--- config.mk ---
export PLATFORM = ihp-sg13g2
export DESIGN_NAME = mac_seq
export DESIGN_NICKNAME = d
export VERILOG_FILES = /design/src/rtl/mac_seq.sv
export SDC_FILE = /design/constraint.sdc
export NUM_CORES = 1
export LEC_CHECK = 0
export ABC_CLOCK_PERIOD_IN_PS = 900
export BUFFER_PORTS_ARGS = -buffer_cell sg13g2_buf_1
export CORE_UTILIZATION = 42
export CTS_CLUSTER_DIAMETER = 120
export DETAILED_ROUTE_END_ITERATION = 10
export GPL_TIMING_DRIVEN = 0
export HOLD_SLACK_MARGIN = 0.03
export MAX_ROUTING_LAYER = Metal4
export PLACE_DENSITY = 0.73
export SLEW_MARGIN = 10
export SYNTH_ARGS = -nofsm -noshare
export SYNTH_HDL_FRONTEND = slang
export SYNTH_SLANG_ARGS = --single-unit
--- constraint.sdc ---
create_clock -name clk -period 0.9 [get_ports clk]
set_clock_uncertainty 0.1 [all_clocks]
set_input_delay 0.18 -clock clk [delete_from_list [all_inputs] [get_ports clk]]
set_output_delay 0.18 -clock clk [all_outputs]
set_load 0.03 [all_outputs]
--- src/rtl/mac_seq.sv ---
// Operand sequencer for the mac block: clears the MAC, streams one operand pair per
// cycle into it, then captures {acc, of, len, trunc} onto a valid/ready result port.
module mac_seq #(
  parameter int DW      = 8,
  parameter int AW      = 16,
  parameter int MAX_LEN = 16,
  parameter int LW      = $clog2(MAX_LEN+1)
) (
  input  logic          clk,
  input  logic          r_n,
  input  logic          s_valid,
  output logic          s_ready,
  input  logic [DW-1:0] s_a,
  input  logic [DW-1:0] s_b,
  input  logic          s_last,
  output logic          mac_r,
  output logic [DW-1:0] mac_a,
  output logic [DW-1:0] mac_b,
  input  logic [AW-1:0] mac_acc,
  input  logic          mac_of,
  output logic          m_valid,
  input  logic          m_ready,
  output logic [AW-1:0] m_acc,
  output logic          m_of,
  output logic [LW-1:0] m_len,
  output logic          m_trunc
);

  typedef enum logic [1:0] {S_IDLE, S_RUN, S_WAIT, S_OUT} state_t;

  state_t        state, state_nx;
  logic [LW-1:0] cnt;
  logic          trunc;
  logic          hs;
  logic          at_max;

  assign hs     = s_valid & s_ready;
  assign at_max = (cnt == LW'(MAX_LEN-1));

  // Idle lanes feed zeros so a gap in the stream adds nothing to the accumulator.
  assign mac_a = hs ? s_a : '0;
  assign mac_b = hs ? s_b : '0;

  always_comb begin
    state_nx = state;
    mac_r    = 1'b0;
    s_ready  = 1'b0;
    case (state)
      S_IDLE: begin
        mac_r = 1'b1;
        if (s_valid) state_nx = S_RUN;
      end
      S_RUN: begin
        s_ready = 1'b1;
        if (hs && (s_last || at_max)) state_nx = S_WAIT;
      end
      S_WAIT: state_nx = S_OUT;
      S_OUT:  if (m_ready) state_nx = S_IDLE;
      default: state_nx = S_IDLE;
    endcase
  end

  always_ff @(posedge clk or negedge r_n) begin
    if (!r_n) state <= S_IDLE;
    else      state <= state_nx;
  end

  always_ff @(posedge clk or negedge r_n) begin
    if (!r_n) begin
      cnt   <= '0;
      trunc <= 1'b0;
    end else begin
      case (state)
        S_IDLE: begin
          cnt   <= '0;
          trunc <= 1'b0;
        end
        S_RUN: if (hs) begin
          cnt <= cnt + LW'(1);
          if (at_max && !s_last) trunc <= 1'b1;
        end
        default: ;
      endcase
    end
  end

  // In WAIT the MAC has absorbed the final product, so its outputs are complete.
  always_ff @(posedge clk or negedge r_n) begin
    if (!r_n) begin
      m_valid <= 1'b0;
      m_acc   <= '0;
      m_of    <= 1'b0;
      m_len   <= '0;
      m_trunc <= 1'b0;
    end else begin
      if (state == S_WAIT) begin
        m_valid <= 1'b1;
        m_acc   <= mac_acc;
        m_of    <= mac_of;
        m_len   <= cnt;
        m_trunc <= trunc;
      end else if (state == S_OUT && m_ready) begin
        m_valid <= 1'b0;
      end
    end
  end

endmodule

Yosys cells after proc, flatten, opt, wreduce, memory -nomap -nowiden
Cells that the tools add are included.
- register bits after elaboration: 32
- output and inout bits: 42
- bits of input ports: 38
- word-level logic and storage cells: 45
- equal/unequal tests: 9
- add/sub/neg operators: 1
- mux-type cells: 15
- reduce and logical (&&, ||, !) cells: 11
- bitwise gates (word level): 1
- operators by type and width (cell ; count):
    8-bit 2-to-1 mux ; 2
    2-bit != test (second input constant) ; 5
    5-bit one-hot mux with 2 select lines ; 1
    2-bit one-hot mux with 4 select lines ; 1
    1-bit 2-to-1 mux ; 6
    2-bit 2-to-1 mux ; 3
    3-bit AND reduction ; 2
    5-bit by 1-bit adder with 5-bit output (second input constant) ; 1
    5-bit by 4-bit equality test with 1-bit output (second input constant) ; 1
    5-bit 2-to-1 mux ; 1
    2-bit equality test (second input constant) ; 2
    2-bit nonzero test ; 2
    1-bit logical AND ; 3
    2-bit by 1-bit equality test with 1-bit output (second input constant) ; 1
    2-bit zero test ; 1
    1-bit one-hot mux with 2 select lines ; 1
    2-bit AND reduction ; 1
    1-bit AND ; 1
    1-bit zero test ; 1
    1-bit logical OR ; 1

Longest topological paths before layout
- word-level depth: 6
- depth in mapped cells: 4
- mapped depth without buffers: 3

Worst setup path after synthesis
OpenSTA, ideal clock, no wires.
- kind: reg-to-output
- start point: register state[1]
- end point: output mac_a[5]
- slack: -0.095 ns
- stages on the path, launching flop included: 5
- path buffers: 1
- data required time: 0.620 ns
- data arrival time: 0.715 ns
- cells stage by stage: dfrbpq_1 -> nand2b_1 -> nor2_2 -> buf_8 -> and2_1
- word-level cells in the longest chain between the ends: 4
- RTL lines (element ; line ; source):
    from (decl) ; 31 ; state_t state, state_nx;
    from (signal assigned) ; 65 ; else state <= state_nx;
    2-bit by 1-bit equality test with 1-bit output ; 48 ; case (state)
    1-bit 2-to-1 mux ; 48 ;
    1-bit AND ; 37 ; assign hs = s_valid & s_ready;
    8-bit 2-to-1 mux ; 41 ; assign mac_a = hs ? s_a : '0;
    to (decl) ; 17 ; output logic [DW-1:0] mac_a,
No other way between the ends.

Worst setup path after layout
- start point: register state[1]
- end point: output mac_b[2]
- word-level cells in the longest chain between the ends: 4
- RTL lines (element ; line ; source):
    2-bit by 1-bit equality test with 1-bit output ; 48 ;
    1-bit 2-to-1 mux ; 48 ;
    1-bit AND ; 37 ;
    8-bit 2-to-1 mux ; 42 ; assign mac_b = hs ? s_b : '0;
    to (decl) ; 18 ; output logic [DW-1:0] mac_b,
No other way between the ends.

==> results.toml <==
[yosys]
avgSynthCellArea_um2 = 22.1
synth_area_leaders = "dfrbpq_1 (59%), mux2_1 (17%), and2_1 (6.1%)"
yosys.cell_types.count = 20
ys.flop_type = "dfrbpq_1"
synth_area_mm2 = 0.00267
synth_commonest_cells = "dfrbpq_1 (32), mux2_1 (25), and2_1 (18)"
synth_top_cell_by_area = "dfrbpq_1"
synthCells = 121
yosysWarnings = 1
yosysMostFrequentCell = "dfrbpq_1"
ys_ff_latch = 32
ys_seq_area_frac = 0.587
synth_fp_nets = 159
synth_top_cell_area_share = 0.587

[route]
via_count = 1431
vias_per_cell = 5.48
ant_nets = 0
dr.pass1.iters = 4
wirelength_um = 7340
post_drt_wl_per_cell_um = 28.1
drt_iter0_markers = 134
drcViolationCount = 0

[place]
place_congestion = 0.813
io_buffers = 79
dp.final_hpwl_um = 4870

[power]
p_per_area_mw_per_mm2 = 1620
p_leak_nw = 148
power.total_mw = 7.04
vdd_drop_max_v = 0.0151

[sta]
final_hold_viol_count = 0
rsz0062_at_grt = "yes"
slew_headroom = 0.908
timing.final.crit_period_ns = 1.32
setup_tns_ns = -13.95
tightest_slew_ns = 0.231
timing.final.crit_share = 1.47
setup_viol = 48
drv_fanout = 0
fmax_mhz = 756
maxSlewViolCount = 0
holdWs_ns = 0.0570
setup_slack_ns = -0.423

[die]
rows = 20
die_w_um = 115
fp.coreArea_mm2 = 0.00599
die_h_um = 115
n_tap_cell = 0
die-area_mm2 = 0.0132
start_util = 0.446
io_pins = 80

[cts]
clock_latency_ns = 0.21
clock-root-buffer = "buf_4"
path_clk_slew_ns = 0.04
holdBufCountCts = 0
cts_buffer_depth = 2
cts-htree-levels = 3
cts_tree = "done"
cts_sinks = 32
numCtsBuffers = 9

[grt]
grt_antenna_before_repair = 0
grt_max_degree = 9
grt_pass1_vias = 1506
grt.overflow.total = 0
grt_pass1_wl_um = 11000
grtUsageTotal = 0.110

[critical_path]
startpoint_type = "register"
worst_ep_required_time_ns = 0.62
timing.reg2reg.setup_slack_ns = -0.35
end_kind = "output port"
slowest_delay_ns = 0.19
critical-path-top-delay-family = "simple AND/OR/NAND/NOR gates"
path_cells = "nand2b_2 -> nor2_2 -> buf_8 -> buf_16 -> buf_16 -> and2_2 -> buf_8"
cp_max_fo = 8
cp.arrival_ns = 1.04
critPathBufInv = 4
crit_type = "register to output port"
cpMaxStageDelayCell = "dfrbpq_2"

[finish]
nets = 294
multi_input_area_mm2 = 0.00104
postLayoutCoreUtil = 0.725
fillCellCount = 255
drive_above_1_share = 0.307
seq_area_mm2 = 0.00158
area_growth_pct = 62.7
num_antenna_cells = 0

[status]
violations = "negative setup slack"
status = "finished with violations"

[min_path]
hold_class = "primary input to register"

[run]
drv_cap = 0
power by group:
group | internal (mW) | switching [mW]
logic | 1.68 | 1.54
registers | 2.81 | 0.211
clock network | 0.453 | 0.346
total | 4.94 | 2.10
area by class of cell:
type / instances / area share
clock buffers: 16 / 0.0418
flip-flops and latches: 32 / 0.363
plain buffers: 5 / 0.0322
inverters: 4 / 0.00585
multi-input cells: 80 / 0.239
repair buffers: 124 / 0.318
worst reg2reg max path, stage delays in order, from the launching register on:
cell and delay, ns:
dfrbpq_2 0.19, nand2b_2 0.12, nor2_2 0.10, buf_1 0.08, buf_1 0.06, buf_1 0.07
buf_1 0.07, buf_2 0.07, buf_2 0.06, buf_2 0.06, buf_2 0.06, a21o_1 0.09
path summary, 6_finish.rpt:
path / from / to / cells past startpoint
setup reg to reg: state[1]$_DFFE_PN0P_ / state[1]$_DFFE_PN0P_ / 11
setup / recovery: state[1]$_DFFE_PN0P_ / mac_b[2] / 7
max in group asynchronous: r_n / m_acc[15]$_DFFE_PN0P_ / 4
hold / removal: mac_acc[3] / m_acc[3]$_DFFE_PN0P_ / 2
min in group asynchronous: r_n / m_acc[8]$_DFFE_PN0P_ / 2
hold reg to reg: m_valid$_DFFE_PN0P_ / m_valid$_DFFE_PN0P_ / 1
per-stage QoR:
step	setup slack, ns	instances	area, um2
after floorplan	-0.0624	121	2690
after global placement	-0.353	200	3260
after detailed placement	-0.587	211	3340
after CTS	-0.383	259	4260
after global routing	-0.478	261	4340
final	-0.423	261	4340
cell usage in the layout (no fill, tap or decap), types with 2 or more instances in the layout:
cell type / instances
mux2_1: 25
buf_2: 11
nand3_1: 5
o21ai_1: 5
nor2_2: 5
inv_1: 2
nand4_1: 2
buf_8: 30
buf_4: 9
nand2_1: 5
inv_2: 2
or4_1: 2
and2_1: 7
dfrbpq_1: 26
buf_16: 2
a21o_1: 3
nand3b_1: 2
a21oi_1: 2
buf_1: 93
and2_2: 11
dfrbpq_2: 6
sequential cells by signal, indices dropped and copies added, names as in the netlist:
| signal | flops |
|---|---|
| m_len | 5 |
| trunc | 1 |
| m_trunc | 1 |
| m_of | 1 |
| m_valid | 1 |
| state | 2 |
| cnt | 5 |
| m_acc | 16 |
routing by layer:
metal | share of wire | wire length, um | up-vias | track usage
Metal1 | - | - | 722 | -
Metal2 | 0.51 | 3710 | 664 | 0.204
Metal3 | 0.46 | 3380 | 45 | 0.122
Metal4 | 0.034 | 246 | 0 | 0
Metal5 | 0 | 0 | - | -
kinds of logic after synthesis:
kind of cell           share of synthesized area
DFF                                        0.587
muxes                                      0.170
buffers and inverters                     0.0462
AOI/OAI and AO/OA                         0.0381
and+or+nand+nor                            0.158
timing repair:
item,4_1_cts,5_1_grt
setup buffers,36,6
endpoints found under the setup margin,47,58
pin swaps,15,10
gates resized for setup,91,18
(Power assumes the default switching activity.)
